==> src/rtl/start_counter_bank.sv <==
// start_counter_bank: per-channel start/stop up/down counters posting terminal events on one valid/ready port.
// Optional coherent count snapshot when COUNTER_BANK_SNAPSHOT_EN is defined.
module start_counter_bank #(
  parameter int WIDTH    = 8,
  parameter int CHANNELS = 4,
  parameter int CHW      = (CHANNELS > 1) ? $clog2(CHANNELS) : 1
) (
  input  logic                      clk,
  input  logic                      reset,
  input  logic [CHANNELS-1:0]       start,
  input  logic [CHANNELS-1:0]       stop,
  input  logic                      cfg_we,
  input  logic [CHW-1:0]            cfg_chan,
  input  logic [WIDTH-1:0]          cfg_limit,
  input  logic                      cfg_down,
  input  logic                      cfg_reload,
  output logic [CHANNELS*WIDTH-1:0] count,
  output logic [CHANNELS-1:0]       busy,
  output logic [CHANNELS-1:0]       overrun,
  output logic                      done_valid,
  output logic [CHW-1:0]            done_chan,
  input  logic                      done_ready
`ifdef COUNTER_BANK_SNAPSHOT_EN
  ,
  input  logic                      snap,
  output logic [CHANNELS*WIDTH-1:0] snap_count
`endif
);

  typedef enum logic {S_IDLE = 1'b0, S_RUN = 1'b1} state_e;

  state_e              state_q [CHANNELS];
  state_e              state_d [CHANNELS];
  logic [WIDTH-1:0]    count_q [CHANNELS];
  logic [WIDTH-1:0]    count_d [CHANNELS];
  logic [WIDTH-1:0]    limit_q [CHANNELS];
  logic [WIDTH-1:0]    limit_d [CHANNELS];
  logic [CHANNELS-1:0] down_q, down_d;
  logic [CHANNELS-1:0] reload_q, reload_d;
  logic [CHANNELS-1:0] pending_q, pending_d;
  logic [CHANNELS-1:0] overrun_q, overrun_d;
  logic [CHANNELS-1:0] hit, clr;
  logic                done_valid_q, done_valid_d;
  logic [CHW-1:0]      done_chan_q, done_chan_d;
  logic                found;

  always_comb begin
    state_d      = state_q;
    count_d      = count_q;
    limit_d      = limit_q;
    down_d       = down_q;
    reload_d     = reload_q;
    pending_d    = pending_q;
    overrun_d    = overrun_q;
    hit          = '0;
    clr          = '0;
    done_valid_d = 1'b0;
    done_chan_d  = '0;
    found        = 1'b0;

    for (int unsigned i = 0; i < CHANNELS; i++) begin
      clr[i] = done_valid_q && done_ready && (done_chan_q == CHW'(i));

      // Priority: stop, then start/restart, then terminal check or step.
      if (stop[i]) begin
        state_d[i] = S_IDLE;
      end else if (start[i]) begin
        state_d[i]   = S_RUN;
        count_d[i]   = down_q[i] ? limit_q[i] : '0;
        overrun_d[i] = 1'b0;
      end else if (state_q[i] == S_RUN) begin
        if (count_q[i] == (down_q[i] ? '0 : limit_q[i])) begin
          hit[i] = 1'b1;
          if (reload_q[i]) count_d[i] = down_q[i] ? limit_q[i] : '0;
          else             state_d[i] = S_IDLE;
        end else begin
          count_d[i] = down_q[i] ? count_q[i] - WIDTH'(1) : count_q[i] + WIDTH'(1);
        end
      end

      if (clr[i]) pending_d[i] = 1'b0;
      if (hit[i]) begin
        if (pending_q[i] && !clr[i]) overrun_d[i] = 1'b1;
        pending_d[i] = 1'b1;
      end

      // Out-of-range cfg_chan never matches any index, so it is dropped here.
      if (cfg_we && (cfg_chan == CHW'(i)) && (state_q[i] == S_IDLE)) begin
        limit_d[i]  = cfg_limit;
        down_d[i]   = cfg_down;
        reload_d[i] = cfg_reload;
      end
    end

    done_valid_d = |pending_d;
    for (int unsigned i = 0; i < CHANNELS; i++) begin
      if (pending_d[i] && !found) begin
        done_chan_d = CHW'(i);
        found       = 1'b1;
      end
    end
  end

  always_ff @(posedge clk) begin
    if (!reset) begin
      for (int unsigned i = 0; i < CHANNELS; i++) begin
        state_q[i] <= S_IDLE;
        count_q[i] <= '0;
        limit_q[i] <= '1;
      end
      down_q       <= '0;
      reload_q     <= '0;
      pending_q    <= '0;
      overrun_q    <= '0;
      done_valid_q <= 1'b0;
      done_chan_q  <= '0;
    end else begin
      state_q      <= state_d;
      count_q      <= count_d;
      limit_q      <= limit_d;
      down_q       <= down_d;
      reload_q     <= reload_d;
      pending_q    <= pending_d;
      overrun_q    <= overrun_d;
      done_valid_q <= done_valid_d;
      done_chan_q  <= done_chan_d;
    end
  end

  for (genvar g = 0; g < CHANNELS; g++) begin : g_out
    assign count[g*WIDTH +: WIDTH] = count_q[g];
    assign busy[g]                 = (state_q[g] == S_RUN);
  end

  assign overrun    = overrun_q;
  assign done_valid = done_valid_q;
  assign done_chan  = done_chan_q;

`ifdef COUNTER_BANK_SNAPSHOT_EN
  logic [CHANNELS*WIDTH-1:0] snap_q;

  always_ff @(posedge clk) begin
    if (!reset)    snap_q <= '0;
    else if (snap) snap_q <= count;
  end

  assign snap_count = snap_q;
`endif

endmodule

==> config.mk <==
export PLATFORM = ihp-sg13g2
export DESIGN_NAME = start_counter_bank
export DESIGN_NICKNAME = d
export VERILOG_FILES = /design/src/rtl/start_counter_bank.sv
export SDC_FILE = /design/constraint.sdc
export NUM_CORES = 1
export LEC_CHECK = 0
export ABC_AREA = 0
export ABC_CLOCK_PERIOD_IN_PS = 3090
export CELL_PAD_IN_SITES_DETAIL_PLACEMENT = 1
export CELL_PAD_IN_SITES_GLOBAL_PLACEMENT = 1
export CORE_MARGIN = 25
export CORE_UTILIZATION = 40
export CTS_BUF_LIST = sg13g2_buf_8 sg13g2_buf_16
export DETAILED_ROUTE_END_ITERATION = 16
export DONT_BUFFER_PORTS = 1
export PLACE_DENSITY = 0.7
export SLEW_MARGIN = 20
export SYNTH_ARGS = -nofsm -noshare
export SYNTH_HDL_FRONTEND = slang
export SYNTH_SLANG_ARGS = --single-unit
==> constraint.sdc <==
create_clock -name clk -period 3.09 [get_ports clk]
set_clock_uncertainty 0.05 [all_clocks]
set_input_delay 0.618 -clock clk [delete_from_list [all_inputs] [get_ports clk]]
set_output_delay 0.618 -clock clk [all_outputs]
set_load 0.05 [all_outputs]
==> ihp-sg13g2_excerpts/config.mk <==
# From ihp-sg13g2/config.mk (excerpt)
# The design's config.mk overrides what is set with ?=.
export DONT_USE_CELLS += \
sg13g2_lgcp_1 \
sg13g2_sighold \
sg13g2_slgcp_1 \
sg13g2_dfrbp_2
export IO_PLACER_V ?= Metal2
export IO_PLACER_H ?= Metal3
export MIN_ROUTING_LAYER    ?= Metal2
export MAX_ROUTING_LAYER    ?= Metal5
==> ihp-sg13g2_excerpts/tech.lef <==
# From ihp-sg13g2/lef/sg13g2_tech.lef (excerpt)
LAYER Metal2
  TYPE ROUTING ;
  DIRECTION VERTICAL ;
  PITCH 0.48 ;
  WIDTH 0.20 ;
END Metal2
LAYER Metal3
  TYPE ROUTING ;
  DIRECTION HORIZONTAL ;
  PITCH 0.42 ;
  WIDTH 0.20 ;
END Metal3
LAYER Metal4
  TYPE ROUTING ;
  DIRECTION VERTICAL ;
  PITCH 0.48 ;
  WIDTH 0.20 ;
END Metal4
LAYER Metal5
  TYPE ROUTING ;
  DIRECTION HORIZONTAL ;
  PITCH 0.42 ;
  WIDTH 0.20 ;
END Metal5
# From ihp-sg13g2/lef/sg13g2_stdcell.lef (excerpt)
SITE CoreSite
  CLASS CORE ;
  SIZE 0.48 BY 3.78 ;
END CoreSite
==> ihp-sg13g2_excerpts/setRC.tcl <==
# From ihp-sg13g2/setRC.tcl (excerpt)
# kohm/um and pF/um, for estimates until the routed wires are extracted.
set_layer_rc -layer Metal2 -resistance 2.53519E-03 -capacitance 1.69121E-04
set_layer_rc -layer Metal3 -resistance 1.54329E-03 -capacitance 1.82832E-04
set_layer_rc -layer Metal4 -resistance 6.31424E-04 -capacitance 1.66454E-04
set_layer_rc -layer Metal5 -resistance 6.84051E-04 -capacitance 8.57431E-05
set_wire_rc -signal -resistance 2.07259E-03 -capacitance 1.73072E-04
set_wire_rc -clock -resistance 2.48603E-03 -capacitance 1.44812E-04
==> ihp-sg13g2_excerpts/cells.lib <==
/* An excerpt, not the whole library; the values are those that the flow read. Cells: for some kinds
   of gate, the type with the most total area after synthesis of the first run. Some cells of the
   worst setup path after layout of the first run are included. Some of that path's arcs have their
   delay table, with only the index points near the path's slews and loads. Of an arc's conditions,
   only those that set its delay on the path are kept. Further tables are examples, with their first
   few index points only. Other cells, attributes and tables are omitted. */
/* ihp-sg13g2/lib/sg13g2_stdcell_typ_1p20V_25C.lib */
library (sg13g2_stdcell_typ_1p20V_25C) {
  delay_model : table_lookup;
  capacitive_load_unit (1,pf);
  leakage_power_unit : "1pW";
  time_unit : "1ns";
  voltage_unit : "1V";
  nom_temperature : 25;
  nom_voltage : 1.2;
  operating_conditions (sg13g2_stdcell_typ_1p20V_25C) {
    process : 1;
    temperature : 25;
    voltage : 1.2;
  }
  lu_table_template (TIMING_DELAY_7x7ds1) {
    variable_1 : input_net_transition;
    variable_2 : total_output_net_capacitance;
  }
  power_lut_template (passive_POWER_7x1ds1) {
    variable_1 : input_transition_time;
  }
  cell (sg13g2_a221oi_1) {
    area : 14.5152;
    pin (Y) {
      direction : "output";
      function : "!((A1*A2)+(B1*B2)+C1)";
      timing () {
        related_pin : "A2";
        timing_sense : negative_unate;
        timing_type : combinational;
        when : "(A1 * B1 * !B2 * !C1)";
        cell_rise (TIMING_DELAY_7x7ds1) {
          index_1 ("0.174, 0.3294, 0.6408");
          index_2 ("0.001, 0.0234, 0.039");
          values ( \
            "0.16945, 0.373222, 0.510878", \
            "0.200227, 0.415539, 0.554807", \
            "0.241427, 0.486626, 0.633852" \
          );
        }
      }
    }
    pin (A1) {
      direction : "input";
      capacitance : 0.00296655;
      rise_capacitance : 0.00294125;
      fall_capacitance : 0.00299185;
    }
    pin (A2) {
      direction : "input";
      capacitance : 0.00300247;
      rise_capacitance : 0.00305076;
      fall_capacitance : 0.00295419;
    }
    pin (B1) {
      direction : "input";
      capacitance : 0.00292453;
      rise_capacitance : 0.00291621;
      fall_capacitance : 0.00293285;
    }
    pin (B2) {
      direction : "input";
      capacitance : 0.00302059;
      rise_capacitance : 0.00308525;
      fall_capacitance : 0.00295594;
    }
    pin (C1) {
      direction : "input";
      capacitance : 0.0028559;
      rise_capacitance : 0.00293337;
      fall_capacitance : 0.00277843;
    }
  }
  cell (sg13g2_a22oi_1) {
    area : 10.8486;
    cell_leakage_power : 138.865;
    pin (Y) {
      direction : "output";
      function : "!((A1*A2)+(B1*B2))";
    }
    pin (A1) {
      direction : "input";
      capacitance : 0.00310361;
      rise_capacitance : 0.00308057;
      fall_capacitance : 0.00312665;
    }
    pin (A2) {
      direction : "input";
      capacitance : 0.00309569;
      rise_capacitance : 0.00314706;
      fall_capacitance : 0.00304433;
    }
    pin (B1) {
      direction : "input";
      capacitance : 0.00303787;
      rise_capacitance : 0.00317505;
      fall_capacitance : 0.0029007;
    }
    pin (B2) {
      direction : "input";
      capacitance : 0.00301539;
      rise_capacitance : 0.00307879;
      fall_capacitance : 0.002952;
    }
  }
  cell (sg13g2_buf_1) {
    area : 7.2576;
    pin (X) {
      direction : "output";
      function : "A";
      timing () {
        related_pin : "A";
        timing_sense : positive_unate;
        timing_type : combinational;
        cell_rise (TIMING_DELAY_7x7ds1) {
          index_1 ("0.3294, 0.6408");
          index_2 ("0.0234, 0.039, 0.0648, 0.108");
          values ( \
            "0.202704, 0.246186, 0.317797, 0.437829", \
            "0.249008, 0.292117, 0.363637, 0.483223" \
          );
        }
      }
    }
    pin (A) {
      direction : "input";
      capacitance : 0.00226339;
      rise_capacitance : 0.00229273;
      fall_capacitance : 0.00223405;
    }
  }
  cell (sg13g2_dfrbpq_1) {
    area : 48.9888;
    cell_leakage_power : 510.516;
    pin (Q) {
      direction : "output";
      function : "IQ";
      timing () {
        related_pin : "CLK";
        timing_sense : non_unate;
        timing_type : rising_edge;
        cell_fall (TIMING_DELAY_7x7ds1) {
          index_1 ("0.0186, 0.0966");
          index_2 ("0.0234, 0.039, 0.0648");
          values ( \
            "0.209118, 0.243731, 0.300859", \
            "0.246853, 0.281603, 0.338701" \
          );
        }
      }
    }
    pin (CLK) {
      direction : "input";
      capacitance : 0.00276968;
      rise_capacitance : 0.00296935;
      fall_capacitance : 0.00253673;
      internal_power () {
        rise_power (passive_POWER_7x1ds1) {
          index_1 ("0.0186, 0.0966, 0.174");
          values ( \
            "0.0110468, 0.0106605, 0.0106869" \
          );
        }
      }
    }
    pin (D) {
      direction : "input";
      capacitance : 0.00141962;
      rise_capacitance : 0.00140953;
      fall_capacitance : 0.00142972;
    }
    pin (RESET_B) {
      direction : "input";
      capacitance : 0.00508666;
      rise_capacitance : 0.00509659;
      fall_capacitance : 0.00507838;
    }
    ff (IQ,IQN) {
      clear : "RESET_B'";
      clocked_on : "CLK";
      next_state : "D";
    }
  }
  cell (sg13g2_mux2_1) {
    area : 18.144;
    pin (X) {
      direction : "output";
      function : "(!S*A0)+(S*A1)";
      timing () {
        related_pin : "S";
        timing_sense : negative_unate;
        timing_type : combinational;
        when : "(A0 * !A1)";
        cell_fall (TIMING_DELAY_7x7ds1) {
          index_1 ("0.0966, 0.174");
          index_2 ("0.001, 0.0234");
          values ( \
            "0.171992, 0.237997", \
            "0.193266, 0.259153" \
          );
        }
      }
    }
    pin (A0) {
      direction : "input";
      capacitance : 0.00278055;
      rise_capacitance : 0.00282301;
      fall_capacitance : 0.00273808;
    }
    pin (A1) {
      direction : "input";
      capacitance : 0.00288461;
      rise_capacitance : 0.0029269;
      fall_capacitance : 0.00284232;
    }
    pin (S) {
      direction : "input";
      capacitance : 0.00505031;
      rise_capacitance : 0.00509659;
      fall_capacitance : 0.00500403;
    }
  }
  cell (sg13g2_nand2_1) {
    area : 7.2576;
    cell_leakage_power : 81.2456;
    pin (Y) {
      direction : "output";
      function : "!(A*B)";
    }
    pin (A) {
      direction : "input";
      capacitance : 0.00288593;
      rise_capacitance : 0.00292764;
      fall_capacitance : 0.00284422;
    }
    pin (B) {
      direction : "input";
      capacitance : 0.00297812;
      rise_capacitance : 0.00309603;
      fall_capacitance : 0.0028602;
    }
  }
  cell (sg13g2_nand4_1) {
    area : 10.8864;
    pin (Y) {
      direction : "output";
      function : "!(A*B*C*D)";
      timing () {
        related_pin : "D";
        timing_sense : negative_unate;
        timing_type : combinational;
        cell_fall (TIMING_DELAY_7x7ds1) {
          index_1 ("0.0186, 0.0966, 0.174, 0.3294");
          index_2 ("0.001, 0.0234, 0.039");
          values ( \
            "0.0829563, 0.26089, 0.383439", \
            "0.108794, 0.289985, 0.412895", \
            "0.1265, 0.313436, 0.436884", \
            "0.15249, 0.354015, 0.480567" \
          );
        }
      }
    }
    pin (A) {
      direction : "input";
      capacitance : 0.00287103;
      rise_capacitance : 0.00290247;
      fall_capacitance : 0.00283958;
    }
    pin (B) {
      direction : "input";
      capacitance : 0.00301034;
      rise_capacitance : 0.00310698;
      fall_capacitance : 0.00291369;
    }
    pin (C) {
      direction : "input";
      capacitance : 0.00302907;
      rise_capacitance : 0.00313842;
      fall_capacitance : 0.00291972;
    }
    pin (D) {
      direction : "input";
      capacitance : 0.00299934;
      rise_capacitance : 0.00312127;
      fall_capacitance : 0.00287742;
    }
  }
  cell (sg13g2_nor2_1) {
    area : 7.2576;
    cell_leakage_power : 82.9235;
    pin (Y) {
      direction : "output";
      function : "!(A+B)";
    }
    pin (A) {
      direction : "input";
      capacitance : 0.00304068;
      rise_capacitance : 0.00301218;
      fall_capacitance : 0.00306918;
    }
    pin (B) {
      direction : "input";
      capacitance : 0.00291906;
      rise_capacitance : 0.00299277;
      fall_capacitance : 0.00284534;
    }
  }
  cell (sg13g2_o21ai_1) {
    area : 9.072;
    cell_leakage_power : 126.64;
    pin (Y) {
      direction : "output";
      function : "!((A1+A2)*B1)";
    }
    pin (A1) {
      direction : "input";
      capacitance : 0.00337155;
      rise_capacitance : 0.00346418;
      fall_capacitance : 0.00327892;
    }
    pin (A2) {
      direction : "input";
      capacitance : 0.0033406;
      rise_capacitance : 0.00352754;
      fall_capacitance : 0.00315366;
    }
    pin (B1) {
      direction : "input";
      capacitance : 0.00320963;
      rise_capacitance : 0.00329962;
      fall_capacitance : 0.00311964;
    }
  }
  cell (sg13g2_xnor2_1) {
    area : 14.5152;
    pin (Y) {
      direction : "output";
      function : "!(A^B)";
      timing () {
        related_pin : "B";
        timing_sense : positive_unate;
        timing_type : combinational;
        when : "A";
        cell_rise (TIMING_DELAY_7x7ds1) {
          index_1 ("0.0186, 0.0966");
          index_2 ("0.001, 0.0234, 0.039");
          values ( \
            "0.0680719, 0.134896, 0.177704", \
            "0.100331, 0.168662, 0.211868" \
          );
        }
      }
    }
    pin (A) {
      direction : "input";
      capacitance : 0.00562179;
      rise_capacitance : 0.00565498;
      fall_capacitance : 0.0055886;
    }
    pin (B) {
      direction : "input";
      capacitance : 0.00508831;
      rise_capacitance : 0.00510961;
      fall_capacitance : 0.00506701;
    }
  }
}
Cells and area after synthesis of the first run, for the excerpt's cell types
instances and area
  cell type         number  area of all instances (sq um)
  dfrbpq_1          87      4262.0
  nand2_1           116     841.9
  o21ai_1           62      562.5
  a22oi_1           39      423.1
  a221oi_1          22      319.3
  nor2_1            41      297.6
  buf_1             29      210.5
  nand4_1           16      174.2
  mux2_1            8       145.2
  xnor2_1           8       116.1
  other types (29)  351     3483.6
  total             779     10835.9

Slew, load and delay along the final worst setup path of the first run
Loads are pin plus wire capacitance. Wire resistance can move a delay away from a plain table lookup.

launch
  path kind = flip-flop to flip-flop
  clock arrival at the launching flip-flop = 0.2956 ns

arc by arc
  cell type  pins      edge in and out  wire delay to the input (ns)  input slew (ns)  load capacitance (pF)  arc delay (ns)
  dfrbpq_1   CLK to Q  rise to fall     0.0000                        0.0292           0.0301                 0.2289
  buf_1      A to X    fall to fall     0.0002                        0.0978           0.0311                 0.1595
  nor2b_1    A to Y    fall to rise     0.0006                        0.1024           0.0069                 0.0978
  xnor2_1    B to Y    rise to rise     0.0000                        0.0857           0.0048                 0.1073
  nand4_1    D to Y    rise to fall     0.0000                        0.1043           0.0233                 0.2911
  a221oi_1   A2 to Y   fall to rise     0.0002                        0.2832           0.0352                 0.5072
  buf_1      A to X    rise to rise     0.0006                        0.4921           0.0395                 0.2713
  mux2_1     S to X    rise to fall     0.0004                        0.1680           0.0050                 0.2032
  a221oi_1   B1 to Y   fall to rise     0.0000                        0.0404           0.0038                 0.1276

end of the path
  arrival time = 2.2918 ns
  required time = 3.2025 ns
  setup slack = 0.9107 ns

==> impl_metrics.toml, run 1 <==
[sta]
rsz0062_at_grt = "false"
hold_ws_ns = 0.262
period_share_pct = 70.5
setup_tns_ns = 0
setup_viol = 0
finalCriticalPeriod_ns = 2.18
maxSlewViolCount = 0
drv_fanout = 1
fmax_mhz = 459
relSlewSlack_pct = 80.4
tightestPinTransition_ns = 0.492
report.final.hold_viol_count = 0

[clocking]
cts_sinks = 87
cts_buffer_depth = 2
cts_hold_buf = 0
ctsResizeCount = 0
cts_max_level = 4
cts-root-buf = "buf_8"
cts_tree = "done"
postCtsSetupBuffers = 0
numCtsBuffers = 17
clock_latency_ns = 0.31
clk_pin_slew_ns = 0.03

[critical_path]
ff2ff_path_depth = 8
r2r_slack_ns = 0.91
worstPathMaxFanout = 8
worstSetupPathType = "flip-flop to flip-flop"
required_ns = 3.20
cp.arrival_ns = 2.29
startpoint_type = "flip-flop"
end_kind = "flip-flop"
critPathSlowestCell = "a221oi_1"
cpPeakStageDelay_ns = 0.51
crit_chain = "buf_1 > nor2b_1 > xnor2_1 > nand4_1 > a221oi_1 > buf_1 > mux2_1 > a221oi_1"

[placement]
routabilityCongestion = 0.505
post-dp-hpwl_mm = 20.3
io_buffers = 0

[drt]
dr_total_vias = 5689
antenna_left = 0
routed_via_density = 6.55
drc = 0
dr.pass1.iters = 4
routed_wl_mm = 26.2
wire_per_inst_um = 30.1
dr.first_iter.drc_count = 355

[synthesis]
yosysTopAreaCell = "dfrbpq_1"
avgSynthCellArea_sq_um = 13.9
yosys-top-cells-count = "nand2_1, dfrbpq_1, o21ai_1"
synth_top_cells_by_area = "dfrbpq_1, nand2_1, o21ai_1, nand3_1, a22oi_1"
yosys_warnings = 1
synth.most_common_cell = "nand2_1"
netlist_area_sq_um = 10800
netlist.area_leader.share_pct = 39.3
synth.ff_latch_count = 87
postSynthCellCount = 779
synth_cell_types = 39
synth_ff_type = "dfrbpq_1"
synth-seq-area-share_pct = 39.3

[status]
violations = "fanout limit"
outcome = "finished with violations"

[pwr]
swShare_pct = 19.9
p_int_uw = 2400
leakagePower_uw = 0.888
peakVddDrop_uv = 2380
p_sw_uw = 596
p_seq_share_pct = 53.4
comb_power_share_pct = 7.6
pwr-share-clk_pct = 39.0
powerDensity_nw_per_um2 = 253

[cells_and_area]
drive_gt1_share_pct = 4.03
nets = 886
syn_to_final_growth_pct = 9.11
diodes = 0

[floorplan]
die_y_um = 215
nWellTaps = 0
num_io_pins = 67
die_area_sq_um = 46100
chipWidth_um = 215
initial_core_util_pct = 40.6
core_area_sq_um = 26700
row_count = 43

[job]
timing.max_cap.violations = 0

[min_path]
hold_class = "flip-flop to flip-flop"
whs_path_depth = 2

[grt]
grt_pass1_wl_mm = 40.6
grt_max_degree = 56
grt.total_usage_pct = 7.70
grt_pass1_vias = 5860
antenna_found_initial = 0
gr-total-overflow = 0
flip-flops by register name, indices dropped and copies added (netlist names):
signal / flops
count: 32
limit_q: 32
pending_q: 4
down_q: 4
done_valid: 1
reload_q: 4
done_chan: 2
overrun: 4
busy: 4
cell type report:
class | count | area (sq um)
repair buffers | 41 | 298
clock buffers | 17 | 749
tie cells | 87 | 631
fillers | 1968 | 14900
multi-input cells | 576 | 5540
clock inverters | 9 | 49.0
inverters | 52 | 296
flip-flops and latches | 87 | 4260
critical path, delay by kind of cell (launching register included):
family	cells	cell delay, ns
xor gates and xnor gates	1	0.11
DFF	1	0.23
AOI/OAI and AO/OA	2	0.64
muxes	1	0.20
and+or+nand+nor	2	0.39
buffers and inverters	2	0.43
routing by layer:
metal / track usage, % / wire length (um) / vias up
Metal5: 0 / 2 / -
Metal3: 11.7 / 11100 / 121
Metal1: - / - / 2870
Metal4: 0.270 / 802 / 2
Metal2: 19.8 / 14300 / 2696
per-stage QoR:
stage	std cells	cell area, sq um	setup WS, ns	total power, uW	utilization, %
2_1_floorplan	865	11500	1.43	1800	-
3_3_place_gp	843	11000	1.09	1830	41.3
3_5_place_dp	843	11000	0.952	1840	41.3
4_1_cts	869	11800	0.961	3020	44.3
5_1_grt	869	11800	0.782	3090	44.3
6_report	869	11800	0.911	2990	44.3
cells by family after synthesis:
kind of cell	Yosys count	share of synthesized area, %
AO/OA/AOI/OAI	185	17.9
XOR/XNOR	11	1.47
buffers and inverters	115	9.49
flip-flops	87	39.3
multiplexers	10	1.71
other	1	0.0670
AND/OR/NAND/NOR	370	30.0
final timing paths:
path,startpoint,to
hold reg to reg,reload_q[0],reload_q[0]
hold / removal,reload_q[0],reload_q[0]
setup / recovery,down_q[0],count[3]
setup reg to reg,down_q[0],count[3]
cell usage in the layout, fill, tap and decap left out, types with 2 or more instances in the layout:
master    synthesis  routed
nor4_1           13      13
mux2_1            8       8
nor3_1           32      32
a21oi_2           5       5
nand2_1         116     116
nor4_2            3       3
and3_1            3       3
xor2_1            3       3
tiehi             1      87
or3_1             6       6
buf_1            29      41
mux2_2            2       2
xnor2_1           8       8
a22oi_1          39      39
inv_1            51      60
nand3b_1          3       3
o21ai_1          62      62
or4_1             2       2
and2_1           22      22
a21o_1           13      13
nor3_2            2       2
nand4_1          16      16
or2_1             3       3
nand2b_1         18      18
nor2b_1          32      32
buf_16            1      16
dfrbpq_1         87      87
nand3_1          52      52
nand2_2           2       2
a221oi_1         22      22
nor2_2            2       2
nor2_1           41      41
a21oi_1          44      44
power groups by stage:
stage	combinational (uW)	clock (uW)	sequential, uW
after detailed placement	224	0	1610
after floorplan	203	0	1600
after global placement	215	0	1610
final	228	1170	1600
after CTS	225	1190	1600
after global routing	253	1230	1600
Power figures use the tool's default switching activity.
==> run 2, diff against run 1 <==
- ABC_CLOCK_PERIOD_IN_PS: 3090 -> 2009
- clock period: 3.09 -> 2.01 ns (I/O delays scaled with it)
==> run 2 against run 1 <==
Effect of this change:
- the flow still finishes with violations (fanout limit)
- cell area rose by 1.9%
- clock power rose by 52%
- via count grew 2.0%
- cell count grew 3.5%
- sequential share of layout area fell by 0.66 points
- die area unchanged
- global-route usage rose by 0.24 points
- critical path type unchanged
==> impl_metrics.toml, run 2 (synthesis results as in run 1) <==
[status]
outcome = "finished with violations"
violations = "fanout limit"

[sta]
fin_ws_ns = 0.215
relSlewSlack_pct = 84.5
drv_fanout = 1
rsz0062_at_grt = "false"
report.final.hold_viol_count = 0
maxSlewViolCount = 0
period_share_pct = 89.3
fmax_mhz = 557
setup_tns_ns = 0
setup_viol = 0
finalCriticalPeriod_ns = 1.79
tightestPinTransition_ns = 0.388
hold_ws_ns = 0.142

[cells_and_area]
final_cell_mix = "nand2_1, dfrbpq_1, tiehi"
diodes = 0
final_common_cell = "nand2_1"
syn_to_final_growth_pct = 11.1
drive_gt1_share_pct = 4.00
nets = 916

[grt]
grt_pass1_wl_mm = 41.9
grt_max_degree = 56
gr-total-overflow = 0
grt_pass1_vias = 5985
antenna_found_initial = 0
grt.total_usage_pct = 7.95

[drt]
routed_via_density = 6.46
antenna_left = 0
dr_total_vias = 5804
drc = 0
routed_wl_mm = 26.7
drt-metal2-wl_mm = 14.9
wl_metal4_um = 793
wire_per_inst_um = 29.7
wl_metal3_mm = 11.0
dr.first_iter.drc_count = 350
dr.pass1.iters = 4

[placement]
post-dp-hpwl_mm = 20.9
routabilityCongestion = 0.505
post-place-ws_ns = 0.251
io_buffers = 0

[floorplan]
die_area_sq_um = 46100
chipWidth_um = 215
nWellTaps = 0
num_io_pins = 67
initial_core_util_pct = 40.6
row_count = 43
die_y_um = 215
core_area_sq_um = 26700

[job]
timing.max_cap.violations = 0

[clocking]
cts_tree = "done"
numCtsBuffers = 17
clk_pin_slew_ns = 0.03
cts-root-buf = "buf_8"
cts_buffer_depth = 2
cts_sinks = 87
cts_hold_buf = 0
cts_max_level = 4
clock_latency_ns = 0.30

[critical_path]
worstPathMaxFanout = 7
startpoint_type = "flip-flop"
end_kind = "flip-flop"
worstSetupPathType = "flip-flop to flip-flop"
cp.arrival_ns = 1.89
required_ns = 2.11

[pwr]
powerDensity_nw_per_um2 = 382
leakagePower_uw = 0.878
peakVddDrop_uv = 6190

[min_path]
hold_class = "input port to flip-flop"
-- run 2: cell types whose count changed in the layout (fill, tap and decap cells not counted) --
cell / change
buf_1: +29
buf_2: +1
-- run 2: metrics by stage --
| step | instance area, sq um | power [uW] | cells | utilization [%] |
|---|---|---|---|---|
| 2_1_floorplan | 11500 | 2770 | 865 | - |
| 3_3_place_gp | 11200 | 2820 | 872 | 42.1 |
| 3_5_place_dp | 11200 | 2830 | 872 | 42.1 |
| 4_1_cts | 12000 | 4630 | 898 | 45.1 |
| 5_1_grt | 12000 | 4760 | 899 | 45.1 |
| 6_report | 12000 | 4600 | 899 | 45.1 |
-- run 2: where the power goes --
part	internal [uW]	switching (uW)
Sequential	2360	63.0
Combinational	132	270
Clock	1200	571
-- run 2: final cells by class --
cell class / instances / area, sq um
fill: 1947 / 14600
multi-input combinational: 576 / 5540
sequential: 87 / 4260
clock buffer: 17 / 749
tie: 87 / 631
timing repair buffer: 71 / 517
inverter: 52 / 296
clock inverter: 9 / 49.0
-- run 2: worst paths after layout --
path                 end  cells after the start         from  slack [ns]
max             count[8]                      8    down_q[1]        0.22
min          limit_q[14]                      1        reset        0.14
max reg2reg     count[8]                      8    down_q[1]        0.22
min reg2reg  reload_q[1]                      2  reload_q[1]        0.26
-- run 2: worst max-delay path, cell delays in order, from the launching register on --
cell and delay, ns:
dfrbpq_1 0.25, buf_1 0.15, nor2b_1 0.17, mux2_1 0.14
a22oi_1 0.09, nor3_2 0.27, a21o_1 0.28, a21oi_1 0.07
a221oi_1 0.17
-- run 2: metal layers --
| layer | global-route usage (%) | vias to the layer above | share of wire (%) |
|---|---|---|---|
| Metal5 | 0 | - | 0.034 |
| Metal4 | 0.0964 | 2 | 3.0 |
| Metal3 | 11.7 | 122 | 41 |
| Metal2 | 21.0 | 2754 | 56 |
| Metal1 | - | 2926 | - |
-- run 2: what timing repair did --
| action | 4_1_cts | 5_1_grt |
|---|---|---|
| setup buffers | 0 | 1 |
| resized for setup | 0 | 0 |
| endpoints found under the setup margin | 0 | 2 |
